--- src/rtl/ram_arbiter_pkg.sv ---
// Shared types for the RAM arbiter: RAM handshake states, arbiter FSM states
// and the index-width helper.
package ram_arbiter_pkg;

  localparam int unsigned ARB_NREQ_DEFAULT = 4;

  typedef enum logic [1:0] {
    FREE   = 2'd0,
    BUSY   = 2'd1,
    ACCESS = 2'd2,
    ERROR  = 2'd3
  } ramstate_t;

  typedef enum logic {
    ARB_IDLE  = 1'b0,
    ARB_OWNED = 1'b1
  } arb_state_t;

  // Index width that stays >= 1 even for a single requester.
  function automatic int unsigned idx_w(input int unsigned n);
    return (n > 1) ? $clog2(n) : 1;
  endfunction

endpackage

--- src/rtl/ram_arbiter_if.sv ---
// Cache-side request bus plus the single RAM port, seen from the arbiter (master)
// and from the requesters/RAM side (slave).
interface ram_arbiter_if
  import ram_arbiter_pkg::*;
#(
  parameter int unsigned NREQ = ARB_NREQ_DEFAULT,
  parameter int unsigned AW   = 32,
  parameter int unsigned DW   = 32
);

  logic [NREQ-1:0]    req_ren;
  logic [NREQ-1:0]    req_wen;
  logic [NREQ-1:0]    req_lock;
  logic [NREQ*AW-1:0] req_addr;
  logic [NREQ*DW-1:0] req_store;
  logic [NREQ-1:0]    req_wait;
  logic [DW-1:0]      req_load;

  logic               ramREN;
  logic               ramWEN;
  logic [AW-1:0]      ramaddr;
  logic [DW-1:0]      ramstore;
  logic [DW-1:0]      ramload;
  ramstate_t          ramstate;

  modport master (
    input  req_ren, req_wen, req_lock, req_addr, req_store, ramload, ramstate,
    output req_wait, req_load, ramREN, ramWEN, ramaddr, ramstore
  );

  modport slave (
    output req_ren, req_wen, req_lock, req_addr, req_store, ramload, ramstate,
    input  req_wait, req_load, ramREN, ramWEN, ramaddr, ramstore
  );

endinterface

--- src/rtl/ram_arbiter_rr_pick.sv ---
// Round-robin picker: first requester at or after i_ptr, wrapping modulo NREQ.
// Purely combinational so it can be shared with the coherence controller.
module rr_pick
  import ram_arbiter_pkg::*;
#(
  parameter  int unsigned NREQ = ARB_NREQ_DEFAULT,
  localparam int unsigned IW   = idx_w(NREQ)
) (
  input  logic [NREQ-1:0] i_req,
  input  logic [IW-1:0]   i_ptr,
  output logic [IW-1:0]   o_idx,
  output logic            o_valid
);

  // Explicit compare keeps non-power-of-two NREQ correct.
  function automatic logic [IW-1:0] wrap_add(input logic [IW-1:0] p, input int unsigned k);
    int unsigned s;
    s = 32'(p) + k;
    if (s >= NREQ) s = s - NREQ;
    return IW'(s);
  endfunction

  always_comb begin
    o_idx   = '0;
    o_valid = 1'b0;
    for (int unsigned k = 0; k < NREQ; k++) begin
      if (!o_valid && i_req[wrap_add(i_ptr, k)]) begin
        o_idx   = wrap_add(i_ptr, k);
        o_valid = 1'b1;
      end
    end
  end

endmodule

--- src/rtl/ram_arbiter.sv ---
// Round-robin arbiter of NREQ cache requesters onto one RAM port; holds the grant
// across locked bursts. Optional per-requester counters under `ARB_STATS_EN.
module ram_arbiter
  import ram_arbiter_pkg::*;
#(
  parameter int unsigned NREQ = ARB_NREQ_DEFAULT,
  parameter int unsigned AW   = 32,
  parameter int unsigned DW   = 32
) (
  input  logic                CLK,
  input  logic                nRST,
  ram_arbiter_if.master       bus
`ifdef ARB_STATS_EN
  ,
  output logic [NREQ*32-1:0]  stat_grants,
  output logic [NREQ*32-1:0]  stat_waitcyc
`endif
);

  localparam int unsigned IW = idx_w(NREQ);
  localparam int unsigned CW = 32;

  arb_state_t     r_state, w_state_nxt;
  logic [IW-1:0]  r_owner, w_owner_nxt;
  logic [IW-1:0]  r_rr_ptr, w_rr_ptr_nxt;

  logic [NREQ-1:0] w_req;
  logic [IW-1:0]   w_win;
  logic            w_win_vld;
  logic            w_grant;
  logic            w_done;
  logic [AW-1:0]   w_addr  [NREQ];
  logic [DW-1:0]   w_store [NREQ];

  assign w_req   = bus.req_ren | bus.req_wen;
  assign w_done  = (bus.ramstate == ACCESS);
  assign w_grant = (r_state == ARB_IDLE) && w_win_vld;

  for (genvar g = 0; g < NREQ; g++) begin : g_slice
    assign w_addr[g]  = bus.req_addr[g*AW +: AW];
    assign w_store[g] = bus.req_store[g*DW +: DW];
  end

  rr_pick #(.NREQ(NREQ)) u_pick (
    .i_req   (w_req),
    .i_ptr   (r_rr_ptr),
    .o_idx   (w_win),
    .o_valid (w_win_vld)
  );

  always_ff @(posedge CLK or negedge nRST) begin
    if (!nRST) begin
      r_state  <= ARB_IDLE;
      r_owner  <= '0;
      r_rr_ptr <= '0;
    end else begin
      r_state  <= w_state_nxt;
      r_owner  <= w_owner_nxt;
      r_rr_ptr <= w_rr_ptr_nxt;
    end
  end

  // Release only when the owner is neither requesting nor holding its lock.
  always_comb begin
    w_state_nxt  = r_state;
    w_owner_nxt  = r_owner;
    w_rr_ptr_nxt = r_rr_ptr;
    case (r_state)
      ARB_IDLE: begin
        if (w_grant) begin
          w_state_nxt = ARB_OWNED;
          w_owner_nxt = w_win;
        end
      end
      ARB_OWNED: begin
        if (!w_req[r_owner] && !bus.req_lock[r_owner]) begin
          w_state_nxt  = ARB_IDLE;
          w_rr_ptr_nxt = (32'(r_owner) == NREQ - 1) ? '0 : r_owner + IW'(1);
        end
      end
    endcase
  end

  // Write wins over read; ERROR is not ACCESS, so the owner keeps waiting.
  always_comb begin
    bus.ramREN   = 1'b0;
    bus.ramWEN   = 1'b0;
    bus.ramaddr  = '0;
    bus.ramstore = '0;
    bus.req_wait = w_req;
    bus.req_load = bus.ramload;
    if (r_state == ARB_OWNED) begin
      bus.ramWEN            = bus.req_wen[r_owner];
      bus.ramREN            = bus.req_ren[r_owner] & ~bus.req_wen[r_owner];
      bus.ramaddr           = w_addr[r_owner];
      bus.ramstore          = w_store[r_owner];
      bus.req_wait[r_owner] = w_req[r_owner] & ~w_done;
    end
  end

`ifdef ARB_STATS_EN
  for (genvar g = 0; g < NREQ; g++) begin : g_stat
    logic [CW-1:0] r_grants;
    logic [CW-1:0] r_waitcyc;

    // Saturating counters.
    always_ff @(posedge CLK or negedge nRST) begin
      if (!nRST) begin
        r_grants  <= '0;
        r_waitcyc <= '0;
      end else begin
        if (w_grant && (w_win == IW'(g)) && (r_grants != '1))
          r_grants <= r_grants + CW'(1);
        if (bus.req_wait[g] && (r_waitcyc != '1))
          r_waitcyc <= r_waitcyc + CW'(1);
      end
    end

    assign stat_grants[g*CW +: CW]  = r_grants;
    assign stat_waitcyc[g*CW +: CW] = r_waitcyc;
  end
`endif

endmodule

--- src/flat_wrapper.sv ---
// flat-port wrapper written by rule: the top's interface ports become plain ports
module ram_arbiter_flat import ram_arbiter_pkg::*;
#(
  parameter int unsigned NREQ = ARB_NREQ_DEFAULT,
  parameter int unsigned AW   = 32,
  parameter int unsigned DW   = 32
)
  (CLK, nRST, bus_req_ren, bus_req_wen, bus_req_lock, bus_req_addr, bus_req_store, bus_ramload, bus_ramstate, bus_req_wait, bus_req_load, bus_ramREN, bus_ramWEN, bus_ramaddr, bus_ramstore);
  ram_arbiter_if #(.NREQ(NREQ), .AW(AW), .DW(DW)) bus_i ();
  input  logic CLK;
  input  logic nRST;
  input wire logic [$bits(bus_i.req_ren)-1:0] bus_req_ren;
  input wire logic [$bits(bus_i.req_wen)-1:0] bus_req_wen;
  input wire logic [$bits(bus_i.req_lock)-1:0] bus_req_lock;
  input wire logic [$bits(bus_i.req_addr)-1:0] bus_req_addr;
  input wire logic [$bits(bus_i.req_store)-1:0] bus_req_store;
  input wire logic [$bits(bus_i.ramload)-1:0] bus_ramload;
  input wire logic [$bits(bus_i.ramstate)-1:0] bus_ramstate;
  output wire logic [$bits(bus_i.req_wait)-1:0] bus_req_wait;
  output wire logic [$bits(bus_i.req_load)-1:0] bus_req_load;
  output wire logic [$bits(bus_i.ramREN)-1:0] bus_ramREN;
  output wire logic [$bits(bus_i.ramWEN)-1:0] bus_ramWEN;
  output wire logic [$bits(bus_i.ramaddr)-1:0] bus_ramaddr;
  output wire logic [$bits(bus_i.ramstore)-1:0] bus_ramstore;
  assign bus_i.req_ren = bus_req_ren;
  assign bus_i.req_wen = bus_req_wen;
  assign bus_i.req_lock = bus_req_lock;
  assign bus_i.req_addr = bus_req_addr;
  assign bus_i.req_store = bus_req_store;
  assign bus_i.ramload = bus_ramload;
  assign bus_i.ramstate = bus_ramstate;
  assign bus_req_wait = bus_i.req_wait;
  assign bus_req_load = bus_i.req_load;
  assign bus_ramREN = bus_i.ramREN;
  assign bus_ramWEN = bus_i.ramWEN;
  assign bus_ramaddr = bus_i.ramaddr;
  assign bus_ramstore = bus_i.ramstore;
  ram_arbiter #(.NREQ(NREQ), .AW(AW), .DW(DW)) u_core (.CLK(CLK), .nRST(nRST), .bus(bus_i));
endmodule
--- config.mk ---
export PLATFORM = ihp-sg13g2
export DESIGN_NAME = ram_arbiter_flat
export DESIGN_NICKNAME = d
export VERILOG_FILES = /design/src/rtl/ram_arbiter_pkg.sv /design/src/rtl/ram_arbiter_if.sv /design/src/rtl/ram_arbiter_rr_pick.sv /design/src/rtl/ram_arbiter.sv /design/src/flat_wrapper.sv
export SDC_FILE = /design/constraint.sdc
export NUM_CORES = 1
export LEC_CHECK = 0
export BUFFER_PORTS_ARGS = -buffer_cell sg13g2_buf_2
export CORE_ASPECT_RATIO = 0.6
export CORE_MARGIN = 25
export CORE_UTILIZATION = 34
export CTS_BUF_LIST = sg13g2_buf_4 sg13g2_buf_8 sg13g2_buf_16
export CTS_CLUSTER_SIZE = 4
export DETAILED_ROUTE_END_ITERATION = 12
export GPL_TIMING_DRIVEN = 0
export PLACE_DENSITY_LB_ADDON = 0.1
export SYNTH_ARGS = -nofsm -noshare
export SYNTH_HDL_FRONTEND = slang
export SYNTH_SLANG_ARGS = --single-unit
--- constraint.sdc ---
create_clock -name CLK -period 1.15 [get_ports CLK]
set_clock_uncertainty 0.1 [all_clocks]
set_input_delay 0.115 -clock CLK [delete_from_list [all_inputs] [get_ports CLK]]
set_output_delay 0.115 -clock CLK [all_outputs]
set_load 0.02 [all_outputs]
==> summary.txt, run 1 <==
Outcome
  – Status: finished with violations
  – Failing checks: setup timing

Clock network
  – CTS tree: done
  – H-tree depth: 1
  – TritonCTS Sinks: 5
  – Hold_buf cts: 0
  – CTS clk-pin slew, worst paths: 20 ps
  – Clock root cell: buf_8
  – Num CTS Buffers: 3
  – Worst skew pair latency: 120 ps
  – Clock buffer depth: 2

Timing
  – Final Hold Viols: 0
  – Endpoints failing setup: 72
  – Worst-margin pin slew: 281.7 ps
  – F_max: 777.0 MHz
  – Final period util: 1.119
  – Slew HR: 0.8877
  – Setup WS post-layout: -137.1 ps
  – Min cycle time layout: 1287 ps
  – Pins over their slew limit: 0
  – WHS: 112.1 ps
  – Max-fanout violation count: 0
  – RSZ-0062 raised after global routing: yes

Job
  – Max Cap Violations: 0

Pwr
  – Pwr Density: 1133 mW/mm²
  – Static Leak: 313.5 nW
  – Max IR drop VDD: 10.76 mV

Critical path
  – Req. time, crit path: 940 ps
  – Setup crit start kind: flop
  – Setup CP Type: reg2out
  – Critical Path End Type: primary output
  – Worst EP arrival: 1070 ps
  – CP max FO: 8

Global routing
  – First-pass GRT wire length: 36530 µm
  – Pin count of the biggest net entering global routing: 9
  – GR Util All Layers: 0.1253
  – GR Overflow Total: 0
  – Metal2 GRT Util: 0.3150
  – Metal4 usage: 0.004344
  – Metal3 usage: 0.1941
  – Global route hottest layer: Metal2
  – Initial antenna violation count: 0
  – Vias in the first global route: 3802

Synth
  – Sequential-to-total area share from yosys stat: 0.05490
  – Post-Syn Nets: 542
  – Synth Instances: 238
  – Yosys warns: 1
  – Synth Register Bits: 5
  – Avg Inst Size Synth: 18.75 µm²
  – Mapped cell area: 0.004462 mm²
  – Count of cell types in the netlist: 25
  – Share of the synthesized area in the top cell type: 0.5807
  – Synth area leaders: mux4_1 (58%), and2_1 (13%), buf_1 (7.3%)
  – Area leader, netlist: mux4_1

Floorplanning
  – I/O pin count: 406
  – Cell Rows: 23
  – Die Footprint: 0.02745 mm²
  – N_taps: 0
  – Die Wd: 197.9 µm
  – Initial Util: 0.3483
  – Die Span Y: 138.7 µm
  – Total core area: 0.01281 mm²

Detailed routing
  – Metal4 Routed Length: 995 µm
  – Wirelength per Cell: 44.98 µm
  – Routed wl Metal3: 12350 µm
  – DR vias/cell: 5.781
  – Metal2 wire length: 15830 µm
  – DRT iter0 DRCs: 310
  – Final wirelength: 29330 µm
  – Remaining antenna violation count: 0
  – Vias post-DR: 3769
  – DRC Markers: 0
  – First-pass iteration count of the detailed router: 4

Final layout
  – Layout Utilization: 0.7853
  – # diodes: 0
  – Nets: 957
  – Share of layout cells above drive strength 1: 0.6856
  – Register area: 248.6 µm²
  – Footprint of the multi-input gates: 0.003652 mm²
  – Area growth, synth to finish: 125.5%
  – Final Cell Area: 0.01006 mm²
  – Fill cells: 511

Placement
  – Placed cell area: 0.008012 mm²
  – HPWL after DPL: 24410 µm
  – Gpl congestion: 0.7056
  – Port bufs: 373
  – Pre-CTS setup slack: -766.8 ps

Hold path
  – Worst min-delay path category: in2async
[through the flow]
step,TNS [ps],total power [mW],std cells
2_1_floorplan,0,5.315,238
3_3_place_gp,-3400,7.203,611
3_5_place_dp,-42020,7.508,634
4_1_cts,-9569,10.69,651
5_1_grt,-10550,11.81,652
6_report,-7436,11.40,652
[logic make-up after synthesis]
group                  Yosys count  share of synthesized area
buffers and inverters           61                     0.1318
AND/OR/NAND/NOR                 86                     0.1761
flip-flops                       5                    0.05490
multiplexers                    76                     0.6137
XOR/XNOR                         1                   0.003253
AO/OA/AOI/OAI                    9                    0.02033
[cells in the final DEF, fill, tap and decap left out, types with 3 or more instances in the layout]
| cell | netlist | layout |
|---|---|---|
| o21ai_1 | 4 | 4 |
| or2_1 | 4 | 4 |
| mux2_1 | 7 | 7 |
| buf_16 | 0 | 18 |
| buf_2 | 3 | 321 |
| and2_1 | 66 | 57 |
| inv_1 | 3 | 3 |
| nor2_1 | 4 | 4 |
| a21oi_1 | 3 | 3 |
| buf_8 | 8 | 85 |
| buf_4 | 2 | 8 |
| mux4_1 | 68 | 68 |
| nand3_1 | 3 | 3 |
| and2_2 | 0 | 9 |
| buf_1 | 45 | 39 |
| dfrbpq_1 | 5 | 3 |
[layout make-up]
| type | count | area share |
|---|---|---|
| clock buffers | 3 | 0.007033 |
| flip-flops and latches | 5 | 0.02471 |
| clock inverters | 1 | 0.0005410 |
| repair buffers | 412 | 0.5255 |
| inverters | 3 | 0.002164 |
| plain buffers | 56 | 0.07701 |
| multi-input cells | 172 | 0.3630 |
[routing by layer]
| metal | share of wire | vias to the layer above |
|---|---|---|
| Metal5 | 0.0051 | - |
| Metal4 | 0.034 | 16 |
| Metal3 | 0.42 | 146 |
| Metal2 | 0.54 | 1811 |
| Metal1 | - | 1796 |
[final timing paths]
path / from / to / slack, ps / depth (start not counted)
worst max-delay path: u_core.r_owner[0] / bus_ramaddr[8] / -140 / 7
worst min-delay path: nRST / u_core.r_owner[1] / 110 / 1
worst max register to register: u_core.r_owner[0] / u_core.r_rr_ptr[0] / -20 / 5
worst min register to register: u_core.r_rr_ptr[0] / u_core.r_rr_ptr[0] / 220 / 1
max in group asynchronous: nRST / u_core.r_owner[0] / 820 / 1
min in group CLK: u_core.r_rr_ptr[0] / u_core.r_rr_ptr[0] / 220 / 1
[synthesized netlist by cell type]
cell      instances
nand3_1           3
buf_4             2
buf_2             3
nor4_1            2
mux2_2            1
nand3b_1          1
nor2b_1           1
xor2_1            1
nor3_2            1
buf_1            45
nand2b_1          2
a221oi_1          1
nor3_1            1
dfrbpq_1          5
nor2_1            4
mux2_1            7
inv_1             3
and2_1           66
a21oi_1           3
mux4_1           68
o21ai_1           4
a21o_1            1
buf_8             8
nand2_1           1
or2_1             4
[power by group]
part           switching (mW)  internal (mW)
registers              0.0511          0.349
logic                    3.69           7.05
clock network          0.0675          0.194
total                    3.81           7.59
[flip-flops by register name, summed over array words and instances (netlist names)]
register         cells
u_core.r_owner       2
u_core.r_rr_ptr      2
u_core.r_state       1
[critical path, cell delays in order, from the launching register on]
cell	delay [ps]
dfrbpq_2	210
buf_16	80
buf_16	80
buf_16	80
buf_16	80
mux4_1	230
and2_1	100
buf_8	90
[repair_timing]
item	in CTS	in global routing
gates resized for setup	150	35
pin swaps	16	12
cloned	0	0
setup endpoints to repair	73	73
setup buffers	13	3
No activity file was read; power rests on OpenSTA's default activity.
==> run 2, diff against run 1 <==
- CORE_MARGIN: 25 -> 35
==> run 2 against run 1 <==
The flow still finishes with violations (setup timing). Wire length up 13%. Design area increased by 1.9%. Critical path depth stayed put. Fmax rose by 0.45%. Via count decreased by 3.2%. Power up 3.4%. Combinational power increased by 4%. Non-clock buffer count grew 2. Clock power decreased by 3%. Sequential share of layout area barely moved. Critical path type unchanged. Critical endpoint is now bus_ramstore[2]. Highest routed layer is now Metal4.
==> summary.txt, run 2 (synthesized netlist as in run 1, its figures left out) <==
Timing
  – Final Hold Viols: 0 (unchanged)
  – RSZ-0062 raised after global routing: yes
  – Final period util: 1.114 (-0.005030)
  – Pins over their slew limit: 0 (unchanged)
  – Setup TNS: -7383 ps (+53.00 ps)
  – Endpoints failing setup: 73 (+1.4%)
  – Setup WS post-layout: -131.3 ps (+5.785 ps)
  – Slew HR: 0.8975 (+0.009873)
  – Min cycle time layout: 1281 ps (-5.785 ps)
  – F_max: 780.5 MHz (+0.45%)
  – Worst-margin pin slew: 256.9 ps (-24.76 ps)
  – WHS: 118.8 ps (+6.745 ps)
  – Max-fanout violation count: 0 (unchanged)

Floorplanning
  – Total core area: 0.01229 mm² (-4.0%)
  – Die Span Y: 158.7 µm (+14%)
  – Cell Rows: 22 (-4.3%)
  – Die Footprint: 0.03458 mm² (+26%)
  – I/O pin count: 406 (unchanged)
  – Initial Util: 0.3629 (+0.01465)
  – N_taps: 0 (unchanged)
  – Die Wd: 217.9 µm (+10%)

Global routing
  – First-pass GRT wire length: 41850 µm (+15%)
  – Pin count of the biggest net entering global routing: 9 (unchanged)
  – Initial antenna violation count: 0 (unchanged)
  – GR Util All Layers: 0.1161 (-0.009221)
  – GR Overflow Total: 0 (unchanged)
  – Vias in the first global route: 3848 (+1.2%)

Detailed routing
  – First-pass iteration count of the detailed router: 4 (unchanged)
  – Final wirelength: 33270 µm (+13%)
  – Metal2 wire length: 18340 µm (+16%)
  – Metal4 Routed Length: 488 µm (-51%)
  – Wirelength per Cell: 50.87 µm (+13%)
  – DR vias/cell: 5.578 (-3.5%)
  – Remaining antenna violation count: 0 (unchanged)
  – Vias post-DR: 3648 (-3.2%)
  – DRC Markers: 0 (unchanged)
  – Routed wl Metal3: 14450 µm (+17%)
  – DRT iter0 DRCs: 234 (-25%)

Placement
  – Gpl congestion: 0.6806 (-3.5%)
  – HPWL after DPL: 29140 µm (+19%)
  – Port bufs: 373 (unchanged)
  – Pre-CTS setup slack: -792.6 ps (-25.88 ps)

Critical path
  – R2r startpoint: u_core.r_owner[0]
  – CP most frequent cell: buf_16
  – Crit-path max cell delay: 220 ps (about the same)
  – Worst EP arrival: 1070 ps (about the same)
  – Req. time, crit path: 940 ps (about the same)
  – CP max FO: 8 (unchanged)
  – Setup crit start kind: flop
  – Setup CP Type: reg2out
  – CP Launch Point: u_core.r_owner[0]
  – Slowest-stage cell, CP: mux4_1
  – Cells along the critical path: buf_16 > buf_16 > buf_16 > buf_16 > mux4_1 > and2_1 > buf_8
  – Critical Path End Type: primary output

Final layout
  – Nets: 959 (+0.21%)
  – # diodes: 0 (unchanged)
  – Footprint of the multi-input gates: 0.003647 mm² (-0.15%)
  – Area growth, synth to finish: 129.9%
  – Biggest regs: u_core.r_owner (2), u_core.r_rr_ptr (2), u_core.r_state (1)
  – Most common cell after layout, fill and taps aside: buf_2
  – Share of layout cells above drive strength 1: 0.6774 (-0.008213)
  – Fill cells: 436 (-15%)
  – Most frequent cells in the layout: buf_2 (313), buf_8 (85), mux4_1 (68)
  – Register area: 248.6 µm² (unchanged)

Clock network
  – H-tree depth: 1 (unchanged)
  – Clock root cell: buf_8
  – CTS clk-pin slew, worst paths: 20 ps (about the same)
  – Clock buffer depth: 2 (unchanged)
  – Hold_buf cts: 0 (unchanged)
  – TritonCTS Sinks: 5 (unchanged)
  – CTS tree: done
  – Num CTS Buffers: 3 (unchanged)
  – Worst skew pair latency: 120 ps (about the same)

Outcome
  – Failing checks: setup timing
  – Status: finished with violations

Pwr
  – Max IR drop VDD: 15.85 mV (+47%)
  – Pwr Density: 1150 mW/mm² (+1.5%)
  – Static Leak: 280.2 nW (-11%)

Hold path
  – Worst min-delay path category: in2async

Job
  – Max Cap Violations: 0 (unchanged)
==> run 2: cell types whose count changed in the layout (fill, tap and decap cells not counted), sizes merged <==
cell | previous run | this run
buf | 471 | 473
==> run 2: area by class of cell <==
cell class              instances  share of cell area
clock buffers                   3            0.006899
flip-flops and latches          5             0.02423
clock inverters                 1           0.0005307
repair buffers                414              0.5344
plain buffers                  56             0.07660
multi-input cells             172              0.3556
inverters                       3            0.001769
==> run 2: where the power goes <==
| part | switching (mW) | internal (mW) |
|---|---|---|
| Combinational | 3.81 | 7.33 |
| Clock | 0.0602 | 0.194 |
| Sequential | 0.0488 | 0.349 |
| Total | 3.92 | 7.88 |
==> run 2: stage by stage <==
step                power [mW]  cells  instance area (µm²)    util
finish                   11.79    654                10260  0.8343
global route             12.12    654                10260  0.8343
CTS                      11.40    651                10050  0.8176
detailed placement       7.618    634                 8012  0.6517
global placement         7.325    611                 7845  0.6381
floorplan                5.315    238                 4462       -
==> run 2: final timing paths <==
path                                      end  slack, ps  cells after the start
max                           bus_ramstore[2]       -130                      7
min                         u_core.r_owner[0]        120                      1
max reg2reg                u_core.r_rr_ptr[0]        -60                      5
min reg2reg                u_core.r_rr_ptr[0]        220                      1
max in group asynchronous      u_core.r_state        810                      1
min in group CLK           u_core.r_rr_ptr[0]        220                      1
==> run 2: routing by layer <==
layer | vias up | part of all wire | track usage
Metal1 | 1803 | - | -
Metal2 | 1779 | 0.55 | 0.2854
Metal3 | 66 | 0.43 | 0.1882
Metal4 | 0 | 0.015 | 0
Metal5 | - | 0 | 0
==> run 2: critical path, delay by kind of cell, from the launching register on <==
kind,cells,cell delay [ps]
buffers and inverters,5,420
flip-flops,1,210
multiplexers,1,220
AND/OR/NAND/NOR,1,100
==> run 2: timing repair <==
item / CTS / global route
resized for setup: 172 / 20
pin swaps: 18 / 10
setup endpoints to repair: 74 / 73
setup buffers: 13 / 5
==> run 3, diff against run 2 <==
- ABC_AREA: default -> 1
- CORE_UTILIZATION: 34 -> 31
==> run 3 against run 2 <==
The flow still finishes with violations (setup timing). Fmax fell by 8.2%. Critical path depth rose by 2. Sequential share of layout area rose by 0.22 points. Non-clock buffer count rose by 46. Combinational power fell by 10%. First-iteration DRC count rose to 2.5 times the previous value. Synthesized area fell by 15%. Die area fell by 4.1%. Sequential power rose by 14%. Flip-flop and latch count did not move. Wire length rose by 12%. Cell count rose by 27%. Critical path type unchanged. Highest routed layer is now Metal5.
==> summary.txt, run 3 <==
Detailed routing
  – Routed wl Metal3: 17920 µm (+24%)
  – Metal4 Routed Length: 1877 µm (+280%)
  – Wirelength per Cell: 44.58 µm (-12%)
  – Remaining antenna violation count: 0 (unchanged)
  – Final wirelength: 37130 µm (+12%)
  – DRT iter0 DRCs: 589 (+150%)
  – Vias post-DR: 5222 (+43%)
  – DR vias/cell: 6.269 (+12%)
  – DRC Markers: 0 (unchanged)
  – Metal2 wire length: 17150 µm (-6.5%)
  – First-pass iteration count of the detailed router: 5 (+1)

Critical path
  – CP Launch Point: u_core.r_owner[0]
  – Req. time, crit path: 940 ps (about the same)
  – Worst EP arrival: 1180 ps (+110 ps)
  – Setup crit start kind: flop
  – Critical Path End Type: primary output
  – Setup CP Type: reg2out
  – CP max FO: 5 (-3)
  – Reg-to-reg slack, setup: -200 ps (-140 ps)
  – R2r startpoint: u_core.r_owner[1]

Floorplanning
  – Die Footprint: 0.03315 mm² (-4.1%)
  – N_taps: 0 (unchanged)
  – I/O pin count: 406 (unchanged)
  – Initial Util: 0.3356 (-0.02732)
  – Cell Rows: 21 (-4.5%)
  – Total core area: 0.01132 mm² (-8.0%)
  – Die Span Y: 155.7 µm (-1.9%)
  – Die Wd: 212.9 µm (-2.3%)

Hold path
  – Worst min-delay path category: in2async

Synth
  – Synth Instances: 381 (+60%)
  – Sequential-to-total area share from yosys stat: 0.06458 (+0.009684)
  – Yosys warns: 1 (unchanged)
  – Chip area estimate from yosys synthesis: 0.003793 mm²
  – Mux cell area share after synthesis: 0 (-0.6137)
  – Post-synthesis compound-gate area fraction: 0.5527 (+0.5324)
  – Count of cell types in the netlist: 26 (+4.0%)
  – Synth Flop Type: dfrbpq_1
  – Synth area leaders: a22oi_1 (37%), a21oi_1 (16%), buf_1 (8.6%)
  – Post-Syn Nets: 685 (+26%)
  – Largest family of logic cells by synthesized area: compound AO/OA/AOI/OAI gates
  – Avg Inst Size Synth: 9.967 µm² (-47%)
  – Synth cell count leaders: a22oi_1 (130), a21oi_1 (67), buf_1 (45)
  – Area leader, netlist: a22oi_1
  – Post-synthesis simple-gate area fraction: 0.1823 (+0.006183)
  – Share of the synthesized area in the top cell type: 0.3719 (-0.2089)
  – Synth Register Bits: 5 (unchanged)
  – Count leader, synth: a22oi_1
  – Mapped cell area: 0.003798 mm² (-15%)
  – Post-synthesis xor/xnor area fraction: 0.007654 (+0.004401)

Clock network
  – CTS clk-pin slew, worst paths: 20 ps (about the same)
  – Clock buffer depth: 2 (unchanged)
  – Worst skew pair latency: 120 ps (about the same)
  – Clock root cell: buf_8
  – CTS tree: done
  – H-tree depth: 1 (unchanged)
  – Num CTS Buffers: 3 (unchanged)
  – TritonCTS Sinks: 5 (unchanged)

Placement
  – Gpl congestion: 0.7291 (+7.1%)
  – Pre-CTS setup slack: -549.8 ps (+242.9 ps)
  – HPWL after DPL: 32280 µm (+11%)
  – Port bufs: 373 (unchanged)
  – Placed cell area: 0.007443 mm² (-7.1%)

Final layout
  – Nets: 1138 (+19%)
  – Biggest regs: u_core.r_owner (2), u_core.r_rr_ptr (2), u_core.r_state (1)
  – Footprint of the multi-input gates: 0.002914 mm² (-20%)
  – Fill cells: 422 (-3.2%)
  – Register area: 252.2 µm² (+1.5%)
  – Share of layout cells above drive strength 1: 0.5882 (-0.08913)
  – Area growth, synth to finish: 151.0%
  – # diodes: 0 (unchanged)
  – Most common cell after layout, fill and taps aside: buf_2
  – Final Cell Area: 0.009533 mm² (-7.1%)
  – Most frequent cells in the layout: buf_2 (375), a22oi_1 (130), buf_1 (74)

Timing
  – F_max: 716.6 MHz (-8.2%)
  – Slew HR: 0.8956 (-0.001896)
  – Setup WS post-layout: -245.5 ps (-114.2 ps)
  – WHS: 117.8 ps (-1.012 ps)
  – Endpoints failing setup: 73 (unchanged)
  – RSZ-0062 raised after global routing: yes
  – Min cycle time layout: 1396 ps (+114.2 ps)
  – Pins over their slew limit: 0 (unchanged)
  – Final period util: 1.214 (+0.09933)
  – Worst-margin pin slew: 261.7 ps (+4.755 ps)
  – Max-fanout violation count: 0 (unchanged)
  – Final Hold Viols: 0 (unchanged)

Global routing
  – Initial antenna violation count: 0 (unchanged)
  – Vias in the first global route: 4778 (+24%)
  – GR Overflow Total: 0 (unchanged)
  – First-pass GRT wire length: 47020 µm (+12%)
  – Pin count of the biggest net entering global routing: 9 (unchanged)
  – GR Util All Layers: 0.1349 (+0.01879)

Outcome
  – Status: finished with violations
  – Failing checks: setup timing

Pwr
  – Static Leak: 245.3 nW (-12%)
  – Max IR drop VDD: 28.04 mV (+77%)
  – Pwr Density: 1121 mW/mm² (-2.5%)

Job
  – Max Cap Violations: 0 (unchanged)
## run 3: cell types whose count changed after synthesis, moves of 9 or more
cell	delta
a21oi_1	+64
nand2_1	+41
inv_1	+10
nor2_2	+9
mux4_1	-68
and2_1	-65
buf_2	+16
a22oi_1	+130
## run 3: through the flow
stage,power [mW],TNS (ps),utilization,cells
final,10.68,-12000,0.8424,833
after global routing,11.09,-14580,0.8424,833
after CTS,9.786,-8127,0.8050,817
after detailed placement,6.884,-25640,0.6577,790
after global placement,6.480,-8031,0.6346,754
after floorplan,4.010,0,-,381
## run 3: cell families (layout without fill, tap and decap cells)
group                     count (synthesis)  count (layout)
buffers and inverters                    87             539
xor gates and xnor gates                  2               2
DFF                                       5               5
and+or+nand+nor                          82              82
AOI/OAI and AO/OA                       205             205
## run 3: metal layers
layer   part of all wire  track usage  vias to the layer above
Metal1                 -            -                     2335
Metal2              0.46       0.3056                     2479
Metal3              0.48       0.2367                      382
Metal4             0.051     0.004330                       26
Metal5            0.0048            0                        -
## run 3: what timing repair did
action,in CTS,in global routing
endpoints found under the setup margin,73,75
setup buffers,23,18
pin swaps,67,18
endpoints found under the hold margin,0,0
resized for setup,165,34
hold buffers,0,0
## run 3: where the power goes
| group | internal (mW) | switching [mW] |
|---|---|---|
| Clock | 0.194 | 0.0648 |
| Sequential | 0.366 | 0.0865 |
| Combinational | 5.14 | 4.83 |
| Total | 5.70 | 4.98 |
## run 3: critical path, cell delays in order, from the launching register on
cell	delay, ps
dfrbpq_2	230
nor2_2	90
buf_8	100
buf_1	80
inv_2	30
nor2b_2	30
nor4_2	170
inv_1	90
nor3_2	120
buf_2	130
## run 3: final cells by class
cell class / count / share of cell area
sequential: 5 / 0.02646
clock inverter: 1 / 0.0005710
clock buffer: 3 / 0.007423
buffer: 67 / 0.1176
inverter: 19 / 0.01485
timing repair buffer: 449 / 0.5274
multi-input combinational: 289 / 0.3057
## run 3: path summary, 6_finish.rpt
kind | endpoint | depth (start not counted)
setup / recovery | bus_ramREN | 9
min in group CLK | u_core.r_rr_ptr[1] | 4
setup reg to reg | u_core.r_owner[1] | 14
max in group asynchronous | u_core.r_owner[1] | 1
hold reg to reg | u_core.r_rr_ptr[1] | 2
hold / removal | u_core.r_state | 1
